==> src/rtl/float_pkg.sv <==
// ---------------------------------------------------------------------------
// float_pkg
//  Shared definitions for the float -> integer conversion path.
//  - t_f2i_state : state encoding of the float_to_int sequencer
//  - mant_bits() : fraction width for a given float width / exponent width
//  - exp_bias()  : exponent bias, 2**(EXP_BITS-1)-1
//  - exp_ones()  : all-ones exponent value (inf / NaN marker)
// ---------------------------------------------------------------------------
package float_pkg;

   typedef enum logic [2:0] {
      F2I_IDLE,
      F2I_UNPACK,
      F2I_SHIFT,
      F2I_ROUND,
      F2I_SIGN,
      F2I_READY
   } t_f2i_state;

   function automatic int mant_bits(input int bits, input int exp_bits);
      return bits - 1 - exp_bits;
   endfunction

   function automatic int exp_bias(input int exp_bits);
      return (1 << (exp_bits - 1)) - 1;
   endfunction

   function automatic int exp_ones(input int exp_bits);
      return (1 << exp_bits) - 1;
   endfunction

endpackage

==> src/rtl/float_unpack.sv <==
// ---------------------------------------------------------------------------
// float_unpack
//  Combinational split of an IEEE-754 word into its fields plus class flags.
//  Ports:
//   a        in   BITS             float operand
//   sign     out  1                sign bit
//   expo     out  EXP_BITS         biased exponent field
//   frac     out  MANT_BITS        fraction field (hidden bit not included)
//   is_nan   out  1                exponent all ones, fraction non-zero
//   is_inf   out  1                exponent all ones, fraction zero
//   is_zero  out  1                exponent zero (zero or subnormal)
// ---------------------------------------------------------------------------
module float_unpack
   import float_pkg::*;
#(
   parameter int BITS     = 32,
   parameter int EXP_BITS = 8
) (
   input  logic [BITS-1:0]                         a,
   output logic                                    sign,
   output logic [EXP_BITS-1:0]                     expo,
   output logic [mant_bits(BITS, EXP_BITS)-1:0]    frac,
   output logic                                    is_nan,
   output logic                                    is_inf,
   output logic                                    is_zero
);

   localparam int                  MANT_BITS = mant_bits(BITS, EXP_BITS);
   localparam logic [EXP_BITS-1:0] EXP_ONES  = EXP_BITS'(exp_ones(EXP_BITS));

   logic exp_max;

   assign sign    = a[BITS-1];
   assign expo    = a[BITS-2 -: EXP_BITS];
   assign frac    = a[MANT_BITS-1:0];
   assign exp_max = (expo == EXP_ONES);
   assign is_nan  = exp_max && (frac != '0);
   assign is_inf  = exp_max && (frac == '0);
   assign is_zero = (expo == '0);

endmodule

==> src/rtl/float_to_int.sv <==
// ---------------------------------------------------------------------------
// float_to_int
//  Sequential IEEE-754 float -> signed two's-complement integer converter.
//  The mantissa (with hidden bit) is shifted left one bit per clock until the
//  binary point sits at bit MANT_BITS, then the sign is applied.
//  Optional feature macro: FLOAT_TO_INT_ROUND_EN
//   defined     : extra ROUND state, round-to-nearest-even on the fraction
//   not defined : truncation toward zero
//  Ports:
//   in_clk       in   1         clock, rising edge
//   in_rst       in   1         asynchronous reset, active low
//   in_start     in   1         request conversion of in_a (sampled in IDLE)
//   in_a         in   BITS      float operand
//   out_ready    out  1         result valid, held until in_start drops
//   out_result   out  INT_BITS  signed integer result
//   out_ovf      out  1         out of range or +-inf, result saturated
//   out_invalid  out  1         NaN input, result 0
// ---------------------------------------------------------------------------
module float_to_int
   import float_pkg::*;
#(
   parameter int BITS     = 32,
   parameter int EXP_BITS = 8,
   parameter int INT_BITS = 32
) (
   input  logic                       in_clk,
   input  logic                       in_rst,
   input  logic                       in_start,
   input  logic [BITS-1:0]            in_a,
   output logic                       out_ready,
   output logic signed [INT_BITS-1:0] out_result,
   output logic                       out_ovf,
   output logic                       out_invalid
);

   localparam int MANT_BITS = mant_bits(BITS, EXP_BITS);
   localparam int BIAS      = exp_bias(EXP_BITS);
   localparam int ACC_W     = INT_BITS + MANT_BITS + 1;

   localparam logic signed [EXP_BITS:0]   BIAS_S  = (EXP_BITS+1)'(BIAS);
   localparam logic signed [INT_BITS-1:0] INT_MAX = {1'b0, {(INT_BITS-1){1'b1}}};
   localparam logic signed [INT_BITS-1:0] INT_MIN = {1'b1, {(INT_BITS-1){1'b0}}};

   t_f2i_state               state;
   logic [BITS-1:0]          a_r;
   logic [ACC_W-1:0]         acc;
   logic [EXP_BITS:0]        cnt;
   logic                     sat_r;

   logic                     u_sign;
   logic [EXP_BITS-1:0]      u_expo;
   logic [MANT_BITS-1:0]     u_frac;
   logic                     u_nan;
   logic                     u_inf;
   logic                     u_zero;

   logic signed [EXP_BITS:0] e_val;
   int                       e_int;

   // The latched operand stays stable for the whole conversion, so the
   // field split can stay combinational and feed every state directly.
   float_unpack #(
      .BITS     (BITS),
      .EXP_BITS (EXP_BITS)
   ) u_unpack (
      .a       (a_r),
      .sign    (u_sign),
      .expo    (u_expo),
      .frac    (u_frac),
      .is_nan  (u_nan),
      .is_inf  (u_inf),
      .is_zero (u_zero)
   );

   assign e_val = $signed({1'b0, u_expo}) - BIAS_S;
   assign e_int = int'(e_val);

   // Final result from magnitude and sign; sat selects the rail by sign.
   // The magnitude carries one spare bit so that 2**(INT_BITS-1) negates
   // cleanly to the most negative integer.
   function automatic logic signed [INT_BITS-1:0] apply_sign(
      input logic                neg,
      input logic                sat,
      input logic [INT_BITS:0]   mag
   );
      if (sat)
         return neg ? INT_MIN : INT_MAX;
      return neg ? INT_BITS'(-mag) : INT_BITS'(mag);
   endfunction

`ifdef FLOAT_TO_INT_ROUND_EN
   localparam logic [MANT_BITS-1:0] HALF = {1'b1, {(MANT_BITS-1){1'b0}}};

   // Round-to-nearest-even of the fixed-point accumulator.
   function automatic logic [INT_BITS:0] round_rne(input logic [ACC_W-1:0] a);
      logic [INT_BITS:0]    ip;
      logic [MANT_BITS-1:0] fr;
      logic                 up;
      ip = a[ACC_W-1:MANT_BITS];
      fr = a[MANT_BITS-1:0];
      up = (fr > HALF) || ((fr == HALF) && ip[0]);
      return ip + (INT_BITS+1)'(up);
   endfunction

   logic [INT_BITS:0] rnd_mag;
   always_comb rnd_mag = round_rne(acc);
`endif

   always_ff @(posedge in_clk or negedge in_rst) begin
      if (!in_rst) begin
         state       <= F2I_IDLE;
         a_r         <= '0;
         acc         <= '0;
         cnt         <= '0;
         sat_r       <= 1'b0;
         out_ready   <= 1'b0;
         out_result  <= '0;
         out_ovf     <= 1'b0;
         out_invalid <= 1'b0;
      end else begin
         case (state)
            F2I_IDLE: begin
               if (in_start) begin
                  a_r         <= in_a;
                  sat_r       <= 1'b0;
                  out_result  <= '0;
                  out_ovf     <= 1'b0;
                  out_invalid <= 1'b0;
                  state       <= F2I_UNPACK;
               end
            end

            F2I_UNPACK: begin
               acc   <= {{INT_BITS{1'b0}}, 1'b1, u_frac};
               cnt   <= $unsigned(e_val);
               state <= F2I_SHIFT;
               if (u_nan) begin
                  out_invalid <= 1'b1;
                  acc         <= '0;
                  state       <= F2I_SIGN;
               end else if (u_inf) begin
                  out_ovf <= 1'b1;
                  sat_r   <= 1'b1;
                  state   <= F2I_SIGN;
               end else if (u_zero || (e_int < 0)) begin
`ifdef FLOAT_TO_INT_ROUND_EN
                  // Values in [0.5,1) still matter for rounding: place them
                  // one bit below the binary point, folding the dropped LSB
                  // into a sticky bit so exact halves stay distinguishable.
                  if (!u_zero && (e_int == -1)) begin
                     acc   <= {{(INT_BITS+1){1'b0}}, 1'b1, u_frac[MANT_BITS-1:1]}
                              | ACC_W'(u_frac[0]);
                     state <= F2I_ROUND;
                  end else begin
                     acc   <= '0;
                     state <= F2I_SIGN;
                  end
`else
                  acc   <= '0;
                  state <= F2I_SIGN;
`endif
               end else if (e_int >= INT_BITS - 1) begin
                  // -2**(INT_BITS-1) is representable exactly, no flag.
                  sat_r   <= 1'b1;
                  out_ovf <= !(u_sign && (e_int == INT_BITS - 1) && (u_frac == '0));
                  state   <= F2I_SIGN;
               end
            end

            F2I_SHIFT: begin
               if (cnt != '0) begin
                  acc <= acc << 1;
                  cnt <= cnt - (EXP_BITS+1)'(1);
               end else begin
`ifdef FLOAT_TO_INT_ROUND_EN
                  state <= F2I_ROUND;
`else
                  state <= F2I_SIGN;
`endif
               end
            end

`ifdef FLOAT_TO_INT_ROUND_EN
            F2I_ROUND: begin
               acc <= {rnd_mag, {MANT_BITS{1'b0}}};
               // A round-up can only reach exactly 2**(INT_BITS-1).
               if (rnd_mag[INT_BITS:INT_BITS-1] != 2'b00) begin
                  sat_r   <= 1'b1;
                  out_ovf <= !u_sign;
               end
               state <= F2I_SIGN;
            end
`endif

            F2I_SIGN: begin
               out_result <= apply_sign(u_sign, sat_r, acc[ACC_W-1:MANT_BITS]);
               out_ready  <= 1'b1;
               state      <= F2I_READY;
            end

            F2I_READY: begin
               if (!in_start) begin
                  out_ready <= 1'b0;
                  state     <= F2I_IDLE;
               end
            end

            default: state <= F2I_IDLE;
         endcase
      end
   end

endmodule

==> config.mk <==
export PLATFORM = ihp-sg13g2
export DESIGN_NAME = float_to_int
export DESIGN_NICKNAME = d
export VERILOG_FILES = /design/src/rtl/float_pkg.sv /design/src/rtl/float_unpack.sv /design/src/rtl/float_to_int.sv
export SDC_FILE = /design/constraint.sdc
export NUM_CORES = 1
export LEC_CHECK = 0
export ABC_AREA = 1
export ABC_CLOCK_PERIOD_IN_PS = 2700
export BUFFER_PORTS_ARGS = -buffer_cell sg13g2_buf_1
export CAP_MARGIN = 15
export CORE_MARGIN = 20
export CORE_UTILIZATION = 65
export CTS_BUF_LIST = sg13g2_buf_2 sg13g2_buf_4 sg13g2_buf_8
export DETAILED_ROUTE_END_ITERATION = 12
export PLACE_DENSITY = 0.94
export SLEW_MARGIN = 15
export SYNTH_ARGS = -nofsm -noshare
export SYNTH_HDL_FRONTEND = slang
export SYNTH_SLANG_ARGS = --single-unit
==> constraint.sdc <==
create_clock -name in_clk -period 2.7 [get_ports in_clk]
set_input_delay 0.54 -clock in_clk [delete_from_list [all_inputs] [get_ports in_clk]]
set_output_delay 0.54 -clock in_clk [all_outputs]
set_load 0.02 [all_outputs]
==> results by group, run 1 <==
Status
  – Status: finished with violations
  – Failing checks: fanout limit

Clock tree
  – Cts bufs inserted: 49
  – Hold_buf cts: 0
  – Postcts setup bufs: 0
  – Max clock buf depth: 3
  – H-tree depth: 5
  – CTS Sinks: 135
  – Root buffer cell: buf_8
  – Clock Latency Late Sink: 0.30 ns
  – Post-CTS Resized: 0
  – TritonCTS clock tree: built
  – Clock-pin slew on the worst setup and hold paths: 0.03 ns

Min path
  – Min-delay src: out_result[21]
  – Hold depth: 2
  – Min-delay worst type: register to register

Drt
  – Antenna Violating Nets Remaining: 0
  – DRT Pass-1 Iters: 5
  – Residual DRC: 0
  – Drt wl/cell: 22.75 um
  – Routed vias/inst: 6.146
  – Initial drt markers: 419
  – Via count: 6,293
  – Final wirelength: 23.30 mm

Floorplan
  – # Taps: 0
  – Core Region: 18,880 um^2
  – Num rows: 36
  – Initial Utilization: 0.6676
  – DIE WIDTH: 179.2 um
  – Ports: 70
  – Die Area: 32,130 um^2
  – Die height: 179.2 um

Timing
  – Setup violators final: 0
  – Setup TNS: 0 ns
  – Tightest Pin Transition: 0.3790 ns
  – Max-fanout violation count: 1
  – Final worst path period share: 0.7247
  – RSZ-0062 raised after global routing: false
  – Final Max Tran Viols: 0
  – Minimum clock period: 1.957 ns
  – Fin. Hold Viols: 0
  – Rel. slew slack: 0.8489
  – Fmax: 511.0 MHz
  – Clk_skew: 0.009464 ns

Synth
  – Unique masters post-synth: 25
  – Syn. warnings: 1
  – Synth top area share: 0.5248
  – Synth area leader: dfrbpq_1
  – Sequential element share of the synthesized area: 0.5248
  – Gate Count Post-Synth: 862
  – Synthesized area: 12,600 um^2
  – Yosys reg bits: 135
  – Syn_area_per_cell: 14.62 um^2
  – Most common cell in the netlist: nand2_1
  – Synth top area cells: dfrbpq_1 52%, o21ai_1 9.8%, nand2_1 8.9%, nand3_1 5.1%, inv_1 4.9%
  – Synth cell count leaders: 154 x nand2_1, 136 x o21ai_1, 135 x dfrbpq_1, 113 x inv_1, 75 x nor2_1
  – Syn_nets: 897
  – Primary FF master, synth: dfrbpq_1

Critical path
  – Worst setup path start: cnt[0]
  – Worst EP required: 2.86 ns
  – CP Class: register to register
  – R2R cell count: 10
  – CP Max Fanout: 8
  – R2r setup slk: 0.74 ns
  – Worst setup EP type: register
  – Crit start category: register
  – Worst r2r src: cnt[0]
  – Critical path data arrival time: 2.11 ns

Global routing
  – Antenna violations before repair: 0
  – Largest net degree at the start of global routing: 17
  – Global route overflow: 0
  – Number of global-route vias before repair: 5,959
  – First-pass GRT wire length: 37.56 mm
  – Total Routing Usage GR: 0.1015

Finish
  – Final #Nets: 1,054
  – Antenna cell count: 0
  – Post-layout instance area: 14,480 um^2
  – FILL cells: 775
  – Syn-to-layout area delta: 14.91%
  – Share of layout cells above drive strength 1: 0.05273

Power and ir drop
  – P_leak: 375.1 nW
  – Max IR drop VDD: 14,660 uV
  – Total power: 0.008382 W
  – PwrDens: 578.8 nW/um^2

Place
  – IO buf count: 69
  – Post-DP Area: 13,290 um^2
  – Final HPWL DP: 16.93 mm
  – Routability cong.: 0.5139

Run
  – Count of max-cap constraint violations: 0
-- cell families after synthesis --
| logic type | count (synthesis) | synth area share |
|---|---|---|
| and+or+nand+nor | 356 | 0.2280 |
| buffers and inverters | 160 | 0.08249 |
| muxes | 8 | 0.01152 |
| DFF | 135 | 0.5248 |
| xor gates and xnor gates | 13 | 0.01497 |
| AOI/OAI and AO/OA | 190 | 0.1382 |
-- state kept, by name, summed over array words and instances, names as in the netlist --
signal       flops
sat_r            1
out_ovf          1
state            3
out_invalid      1
out_ready        1
out_result      32
cnt              9
acc             55
a_r             32
-- critical path: stages, from the launching register on --
cell and delay [ns]:
dfrbpq_1 0.21, nor3_2 0.16, nand3_1 0.18, nor2_2 0.14, nand3_1 0.17, o21ai_1 0.18
nand2_2 0.15, buf_1 0.16, buf_1 0.14, buf_1 0.17, o21ai_1 0.14
-- worst paths after layout --
kind | to
worst max register to register | acc[46]
min in group asynchronous | acc[16]
worst min register to register | out_result[21]
worst min-delay path | out_result[21]
worst max-delay path | acc[46]
max in group asynchronous | acc[50]
-- layout by cell type (no fill, tap or decap) --
master and n:
nand3_1 71, inv_1 120, nor2_2 3, a22oi_1 4, nand2_1 154, nor2_1 75, nand4_1 21, nand2_2 1
dfrbpq_1 135, nor2b_1 5, a21oi_1 47, nor4_1 2, nor3_1 10, xnor2_1 9, nand2b_1 10, a21o_1 3
buf_8 49, nor3_2 1, nand3b_1 1, and2_1 2, xor2_1 4, mux2_1 8, buf_1 153, o21ai_1 136
-- per-layer routing --
layer   routed length [um]  vias up  GRT usage  share of wire
Metal5                   0        -          0              0
Metal4                1361        0   0.002137          0.058
Metal3                9466      234     0.1425           0.41
Metal2               12470     2807     0.2774           0.54
Metal1                   -     3252          -              -
-- cell type report --
cell class	instances	area (um^2)	share of cell area
multi-input combinational	567	4950	0.3418
clock buffer	49	1156	0.07980
sequential	135	6613	0.4567
clock inverter	7	38.10	0.002631
timing repair buffer	153	1110	0.07667
inverter	113	615.1	0.04247
-- metrics by stage --
| stage | hold WS [ns] | util | cells | worst slack, ns |
|---|---|---|---|---|
| after CTS | 0.2905 | 0.7672 | 1024 | 0.7953 |
| after global routing | 0.3017 | 0.7672 | 1024 | 0.5188 |
| after detailed placement | 0.2804 | 0.7040 | 968 | 0.8261 |
| after floorplan | 0.2678 | - | 862 | 1.366 |
| final | 0.2857 | 0.7672 | 1024 | 0.7432 |
| after global placement | 0.2753 | 0.7040 | 968 | 0.9631 |
-- power breakdown --
group	switching, W	internal, W
Sequential	0.000243	0.00367
Clock	0.000659	0.00133
Combinational	0.00164	0.000845
Total	0.00254	0.00584
(Power assumes the default switching activity.)
==> inputs of run 2 (changes only) <==
--- a/config.mk
+++ b/config.mk
@@ -6,14 +6,14 @@
 export NUM_CORES = 1
 export LEC_CHECK = 0
 export ABC_AREA = 1
-export ABC_CLOCK_PERIOD_IN_PS = 2700
+export ABC_CLOCK_PERIOD_IN_PS = 1850
 export BUFFER_PORTS_ARGS = -buffer_cell sg13g2_buf_1
 export CAP_MARGIN = 15
 export CORE_MARGIN = 20
-export CORE_UTILIZATION = 65
+export CORE_UTILIZATION = 60
 export CTS_BUF_LIST = sg13g2_buf_2 sg13g2_buf_4 sg13g2_buf_8
 export DETAILED_ROUTE_END_ITERATION = 12
-export PLACE_DENSITY = 0.94
+export PLACE_DENSITY = 0.88
 export SLEW_MARGIN = 15
 export SYNTH_ARGS = -nofsm -noshare
 export SYNTH_HDL_FRONTEND = slang
==> constraint.sdc (replaced) <==
create_clock -name in_clk -period 1.85 [get_ports in_clk]
set_input_delay 0.37 -clock in_clk [delete_from_list [all_inputs] [get_ports in_clk]]
set_output_delay 0.37 -clock in_clk [all_outputs]
set_load 0.02 [all_outputs]
==> run 2 against run 1 <==
The flow still finishes with violations (fanout limit). Die area up 6.4%. Non-clock buffer count up 14. Via count down 1.1%. First-iteration DRC count down 16%. Largest cell class unchanged. Critical path depth unchanged. Cell area up 0.83%. Critical endpoint is now acc[40]. Final cell count up 1.4%. Power up 46%. Sequential share of layout area down 0.37 points. Largest power group unchanged.
==> results by group, run 2 (synthesis gave the netlist of run 1 again) <==
Status
  – Status: finished with violations
  – Failing checks: fanout limit

Drt
  – Antenna Violating Nets Remaining: 0 (unchanged)
  – Metal2 WL: 12.19 mm (-2.2%)
  – Residual DRC: 0 (unchanged)
  – DRT Pass-1 Iters: 4 (-1)
  – Via count: 6,226 (-1.1%)
  – Drt wl/cell: 22.06 um (-3.0%)
  – Final wirelength: 22.90 mm (-1.7%)
  – Routed vias/inst: 5.998 (-2.4%)
  – Metal3 WL: 9.706 mm (+2.5%)
  – Initial drt markers: 350 (-16%)
  – WL Metal4: 994 um (-27%)

Clock tree
  – Hold_buf cts: 0 (unchanged)
  – Max clock buf depth: 3 (unchanged)
  – Root buffer cell: buf_8
  – H-tree depth: 5 (unchanged)
  – Clock Latency Late Sink: 0.30 ns (about the same)
  – Cts bufs inserted: 49 (unchanged)
  – CTS Sinks: 135 (unchanged)
  – Clock-pin slew on the worst setup and hold paths: 0.03 ns (about the same)
  – TritonCTS clock tree: built

Critical path
  – Crit start category: register
  – CP Class: register to register
  – R2R cell count: 10 (unchanged)
  – Worst r2r src: cnt[0]
  – CP Max Fanout: 8 (unchanged)
  – Worst setup EP type: register
  – Critical R2R Capture: acc[40]
  – Worst EP required: 2.02 ns (-0.84 ns)
  – R2r setup slk: 0.15 ns (-0.59 ns)
  – Critical path data arrival time: 1.87 ns (-0.24 ns)

Finish
  – Top flop regs: acc x55, a_r x32, out_result x32
  – Antenna cell count: 0 (unchanged)
  – Final Non-Filler Cells: 1,038 (+1.4%)
  – Biggest register: acc
  – Syn-to-layout area delta: 15.87%
  – Most frequent cells in the layout: 162 x buf_1, 153 x nand2_1, 136 x o21ai_1
  – Final #Nets: 1,068 (+1.3%)
  – FILL cells: 867 (+12%)
  – Commonest non-fill, non-tap cell in the layout: buf_1
  – Max FFs per register: 55 (unchanged)
  – Share of layout cells above drive strength 1: 0.05780 (+0.005069)

Floorplan
  – DIE WIDTH: 184.9 um (+3.2%)
  – Ports: 70 (unchanged)
  – Initial Utilization: 0.6237 (-0.04394)
  – Die height: 184.9 um (+3.2%)
  – # Taps: 0 (unchanged)
  – Num rows: 37 (+2.8%)
  – Core Region: 20,210 um^2 (+7.0%)
  – Die Area: 34,200 um^2 (+6.4%)

Min path
  – Hold depth: 3 (+1)
  – Min-delay worst type: primary input to register
  – Hold path endpoint: a_r[10]
  – Min-delay src: in_a[10]

Global routing
  – Antenna violations before repair: 0 (unchanged)
  – Global route overflow: 0 (unchanged)
  – First-pass GRT wire length: 36.83 mm (-1.9%)
  – Number of global-route vias before repair: 5,922 (-0.62%)
  – Largest net degree at the start of global routing: 17 (unchanged)
  – Total Routing Usage GR: 0.09124 (-0.01027)

Place
  – IO buf count: 69 (unchanged)
  – Routability cong.: 0.5128 (-0.21%)
  – Placed cells: 980 (+1.2%)
  – Final HPWL DP: 16.30 mm (-3.7%)

Timing
  – Final worst path period share: 0.9177 (+0.1929)
  – Max-fanout violation count: 1 (unchanged)
  – Rel. slew slack: 0.8250 (-0.02388)
  – Fin. Hold Viols: 0 (unchanged)
  – Clk_skew: 0.009226 ns (-0.0002382 ns)
  – Tightest Pin Transition: 0.4388 ns (+0.05988 ns)
  – Minimum clock period: 1.698 ns (-0.2591 ns)
  – Setup violators final: 0 (unchanged)
  – Final Max Tran Viols: 0 (unchanged)
  – Fmax: 589.0 MHz (+15%)
  – Setup TNS: 0 ns (unchanged)

Power and ir drop
  – Total power: 0.01226 W (+46%)
  – Max IR drop VDD: 22,520 uV (+54%)
  – P_leak: 454.8 nW (+21%)
  – PwrDens: 839.5 nW/um^2 (+45%)

Run
  – Count of max-cap constraint violations: 0 (unchanged)
[run 2: cell type report]
cell class,instances,area (um^2),share of cell area
Inverter,113,615.1,0.04212
Clock buffer,49,1156,0.07915
Timing Repair Buffer,167,1227,0.08400
Multi-Input combinational cell,567,4953,0.3392
Clock inverter,7,38.10,0.002609
Sequential cell,135,6613,0.4529
[run 2: metal layers]
| layer | track usage | up-vias | part of all wire |
|---|---|---|---|
| Metal1 | - | 3281 | - |
| Metal2 | 0.2422 | 2749 | 0.53 |
| Metal3 | 0.1352 | 196 | 0.42 |
| Metal4 | 0 | 0 | 0.043 |
| Metal5 | 0 | - | 0 |
[run 2: worst max-delay path by stage]
| stage | cells after the start | startpoint | endpoint | slack [ns] |
|---|---|---|---|---|
| floorplan | 10 | cnt[0] | cnt[3] | 0.52 |
| global placement | 9 | cnt[0] | acc[26] | 0.22 |
| detailed placement | 10 | cnt[0] | cnt[4] | 0.16 |
| CTS | 9 | cnt[0] | acc[26] | 0.12 |
| global route | 10 | cnt[0] | acc[31] | -0.01 |
| finish | 10 | cnt[0] | acc[40] | 0.15 |
[run 2: stage by stage]
stage	util	hold slack [ns]	setup WS [ns]	area (um^2)
after floorplan	-	0.2678	0.5163	12600
final	0.7226	0.2448	0.1523	14600
after detailed placement	0.6626	0.2809	0.1619	13390
after global routing	0.7226	0.2282	-0.01202	14600
after CTS	0.7216	0.2275	0.1163	14580
after global placement	0.6626	0.2770	0.2170	13390
[run 2: report_power, final]
group          switching, W  internal (W)
Clock              0.000972       0.00195
Sequential         0.000347       0.00535
Combinational       0.00236       0.00128
Total               0.00368       0.00858
[run 2: critical path, cell delays in order, from the launching register on]
cell and delay [ns]:
dfrbpq_1 0.21, nor3_2 0.15, nand3_1 0.15, nor2_2 0.11
nand3_1 0.16, o21ai_1 0.19, nand2_2 0.10, buf_1 0.17
buf_1 0.18, nand3_1 0.08, o21ai_1 0.06
[run 2: what timing repair did]
action / in CTS / in global routing
setup buffers: 0 / 2
gates resized for setup: 0 / 2
setup endpoints to repair: 0 / 54
==> inputs of run 3 (changes only) <==
--- a/config.mk
+++ b/config.mk
@@ -9,11 +9,13 @@
 export ABC_CLOCK_PERIOD_IN_PS = 1850
 export BUFFER_PORTS_ARGS = -buffer_cell sg13g2_buf_1
 export CAP_MARGIN = 15
+export CELL_PAD_IN_SITES_DETAIL_PLACEMENT = 0
+export CELL_PAD_IN_SITES_GLOBAL_PLACEMENT = 1
 export CORE_MARGIN = 20
-export CORE_UTILIZATION = 60
+export CORE_UTILIZATION = 48
 export CTS_BUF_LIST = sg13g2_buf_2 sg13g2_buf_4 sg13g2_buf_8
 export DETAILED_ROUTE_END_ITERATION = 12
-export PLACE_DENSITY = 0.88
+export PLACE_DENSITY = 0.89
 export SLEW_MARGIN = 15
 export SYNTH_ARGS = -nofsm -noshare
 export SYNTH_HDL_FRONTEND = slang
==> run 3 against run 2 <==
Register-to-register slack gained 0.03 ns. Wire length decreased by 2.8%. Sequential share of layout area decreased by 0.073 points. Largest cell class unchanged. Die area increased by 19%. Power fell by 0.51%. Utilization down 15 points. Via count fell by 4.9%. Largest power group unchanged. Clock power down 2%. The run still ends with fanout limit unresolved. Combinational power is essentially flat. Highest routed layer is now Metal5.
==> results by group, run 3 (synthesis gave the netlist of run 1 again) <==
Timing
  – Setup violators final: 0 (unchanged)
  – Fin. Hold Viols: 0 (unchanged)
  – Fmax: 597.8 MHz (+1.5%)
  – Tightest Pin Transition: 0.4136 ns (-0.02524 ns)
  – Minimum clock period: 1.673 ns (-0.02500 ns)
  – Max-fanout violation count: 1 (unchanged)
  – Final worst path period share: 0.9042 (-0.01352)
  – Final Max Tran Viols: 0 (unchanged)
  – Clk_skew: 0.006929 ns (-0.002297 ns)
  – Rel. slew slack: 0.8350 (+0.01007)

Floorplan
  – Core Region: 25,680 um^2 (+27%)
  – Die height: 202.0 um (+9.2%)
  – # Taps: 0 (unchanged)
  – Num rows: 42 (+14%)
  – DIE WIDTH: 202.0 um (+9.2%)
  – Initial Utilization: 0.4907 (-0.1329)
  – Die Area: 40,820 um^2 (+19%)
  – Ports: 70 (unchanged)

Place
  – Placed cells: 979 (-0.10%)
  – IO buf count: 69 (unchanged)
  – Routability cong.: 0.5193 (+1.3%)
  – Post-DP Area: 13,390 um^2 (unchanged)
  – Final HPWL DP: 16.92 mm (+3.8%)

Finish
  – Antenna cell count: 0 (unchanged)
  – Post-layout instance area: 14,630 um^2 (+0.16%)
  – Final Non-Filler Cells: 1,040 (+0.19%)
  – Share of layout cells above drive strength 1: 0.05865 (+0.0008504)
  – Syn-to-layout area delta: 16.05%
  – Final #Nets: 1,070 (+0.19%)
  – Most frequent cells in the layout: 162 x buf_1, 154 x nand2_1, 136 x o21ai_1
  – Commonest non-fill, non-tap cell in the layout: buf_1
  – Max FFs per register: 55 (unchanged)
  – Top flop regs: acc x55, a_r x32, out_result x32
  – FILL cells: 1,433 (+65%)
  – Biggest register: acc

Power and ir drop
  – Net switching power: 0.003590 W (-2.5%)
  – Combinational share of power: 0.298 (about the same)
  – Max IR drop VDD: 11,060 uV (-51%)
  – PwrDens: 833.9 nW/um^2 (-0.67%)
  – Sw Ratio: 0.2943 (-0.005942)
  – Clk pwr share: 0.236 (-0.002)
  – Sequential Power Share: 0.466 (about the same)
  – Cell internal pwr: 0.008605 W (+0.33%)
  – P_leak: 766.4 nW (+69%)

Drt
  – DRT Pass-1 Iters: 4 (unchanged)
  – Via count: 5,921 (-4.9%)
  – WL Metal4: 585 um (-41%)
  – Metal2 WL: 11.96 mm (-1.9%)
  – Initial drt markers: 247 (-29%)
  – Final wirelength: 22.26 mm (-2.8%)
  – Routed vias/inst: 5.693 (-5.1%)
  – Drt wl/cell: 21.40 um (-3.0%)
  – Residual DRC: 0 (unchanged)
  – Antenna Violating Nets Remaining: 0 (unchanged)
  – Metal3 WL: 9.641 mm (-0.67%)

Clock tree
  – Hold_buf cts: 0 (unchanged)
  – Clock Latency Late Sink: 0.30 ns (about the same)
  – Max clock buf depth: 3 (unchanged)
  – Root buffer cell: buf_8
  – Clock-pin slew on the worst setup and hold paths: 0.02 ns (about the same)
  – TritonCTS clock tree: built
  – CTS Sinks: 135 (unchanged)
  – H-tree depth: 5 (unchanged)
  – Cts bufs inserted: 49 (unchanged)

Critical path
  – CP Class: register to register
  – Worst EP required: 2.02 ns (about the same)
  – CP Max Fanout: 8 (unchanged)
  – Crit start category: register
  – Critical path data arrival time: 1.85 ns (-0.02 ns)
  – Worst setup EP type: register

Min path
  – Min-delay worst type: primary input to register

Status
  – Status: finished with violations
  – Failing checks: fanout limit

Global routing
  – Antenna violations before repair: 0 (unchanged)
  – Global route overflow: 0 (unchanged)
  – Total Routing Usage GR: 0.07457 (-0.01667)
  – Number of global-route vias before repair: 6,026 (+1.8%)
  – Largest net degree at the start of global routing: 17 (unchanged)
  – First-pass GRT wire length: 36.41 mm (-1.1%)

Run
  – Count of max-cap constraint violations: 0 (unchanged)
==> run 3: cell count changes in the layout (fill, tap and decap cells not counted), sizes merged <==
cell  delta
buf      +2
==> run 3: area by class of cell <==
| class | instances | area [um^2] | area share |
|---|---|---|---|
| sequential | 135 | 6613 | 0.4522 |
| clock buffer | 49 | 1156 | 0.07902 |
| inverter | 113 | 615.1 | 0.04205 |
| multi-input combinational | 567 | 4950 | 0.3384 |
| clock inverter | 7 | 38.10 | 0.002605 |
| timing repair buffer | 169 | 1254 | 0.08572 |
==> run 3: power groups by stage <==
| stage | sequential, W | combinational (W) | clock [W] |
|---|---|---|---|
| after floorplan | 0.00575 | 0.00260 | 0 |
| after global placement | 0.00570 | 0.00353 | 0 |
| after detailed placement | 0.00572 | 0.00361 | 0 |
| after CTS | 0.00570 | 0.00363 | 0.00292 |
| after global routing | 0.00576 | 0.00415 | 0.00307 |
| final | 0.00569 | 0.00364 | 0.00287 |
==> run 3: repair_timing <==
| action | in CTS | in global routing |
|---|---|---|
| gates resized for setup | 0 | 4 |
| endpoints found under the setup margin | 0 | 51 |
| hold endpoints to repair | 0 | 0 |
| setup buffers | 0 | 5 |
==> run 3: through the flow <==
| stage | setup WS (ns) | utilization | setup TNS (ns) | power, W | hold slack [ns] |
|---|---|---|---|---|---|
| 5_1_grt | -0.002744 | 0.5695 | -0.002744 | 0.01298 | 0.2104 |
| 6_report | 0.1773 | 0.5695 | 0 | 0.01220 | 0.2439 |
| 3_3_place_gp | 0.2081 | 0.5213 | 0 | 0.009231 | 0.2764 |
| 3_5_place_dp | 0.09306 | 0.5213 | 0 | 0.009336 | 0.2787 |
| 4_1_cts | 0.09725 | 0.5678 | 0 | 0.01224 | 0.2178 |
| 2_1_floorplan | 0.5163 | - | 0 | 0.008355 | 0.2678 |
==> run 3: critical path, stage by stage, from the launching register on <==
cell and delay (ns):
dfrbpq_1 0.21, nor3_2 0.15, nand3_1 0.15, nor2_2 0.12, nand3_1 0.16, o21ai_1 0.18
nand2_2 0.15, buf_2 0.14, buf_1 0.15, nand3_1 0.07, o21ai_1 0.06
==> run 3: final timing paths <==
path / end / slack [ns] / cells past startpoint / start
worst max-delay path: acc[49] / 0.18 / 10 / cnt[0]
max in group asynchronous: out_result[6] / 0.87 / 3 / in_rst
worst min-delay path: a_r[10] / 0.24 / 3 / in_a[10]
min in group asynchronous: acc[25] / 0.51 / 2 / in_rst
worst min register to register: out_result[10] / 0.28 / 2 / out_result[10]
worst max register to register: acc[49] / 0.18 / 10 / cnt[0]
==> run 3: per-layer routing <==
metal / up-vias / share of wire / track usage
Metal5: - / 0.0035 / 0
Metal4: 10 / 0.026 / 0
Metal3: 81 / 0.43 / 0.1191
Metal2: 2544 / 0.54 / 0.1867
Metal1: 3286 / - / -
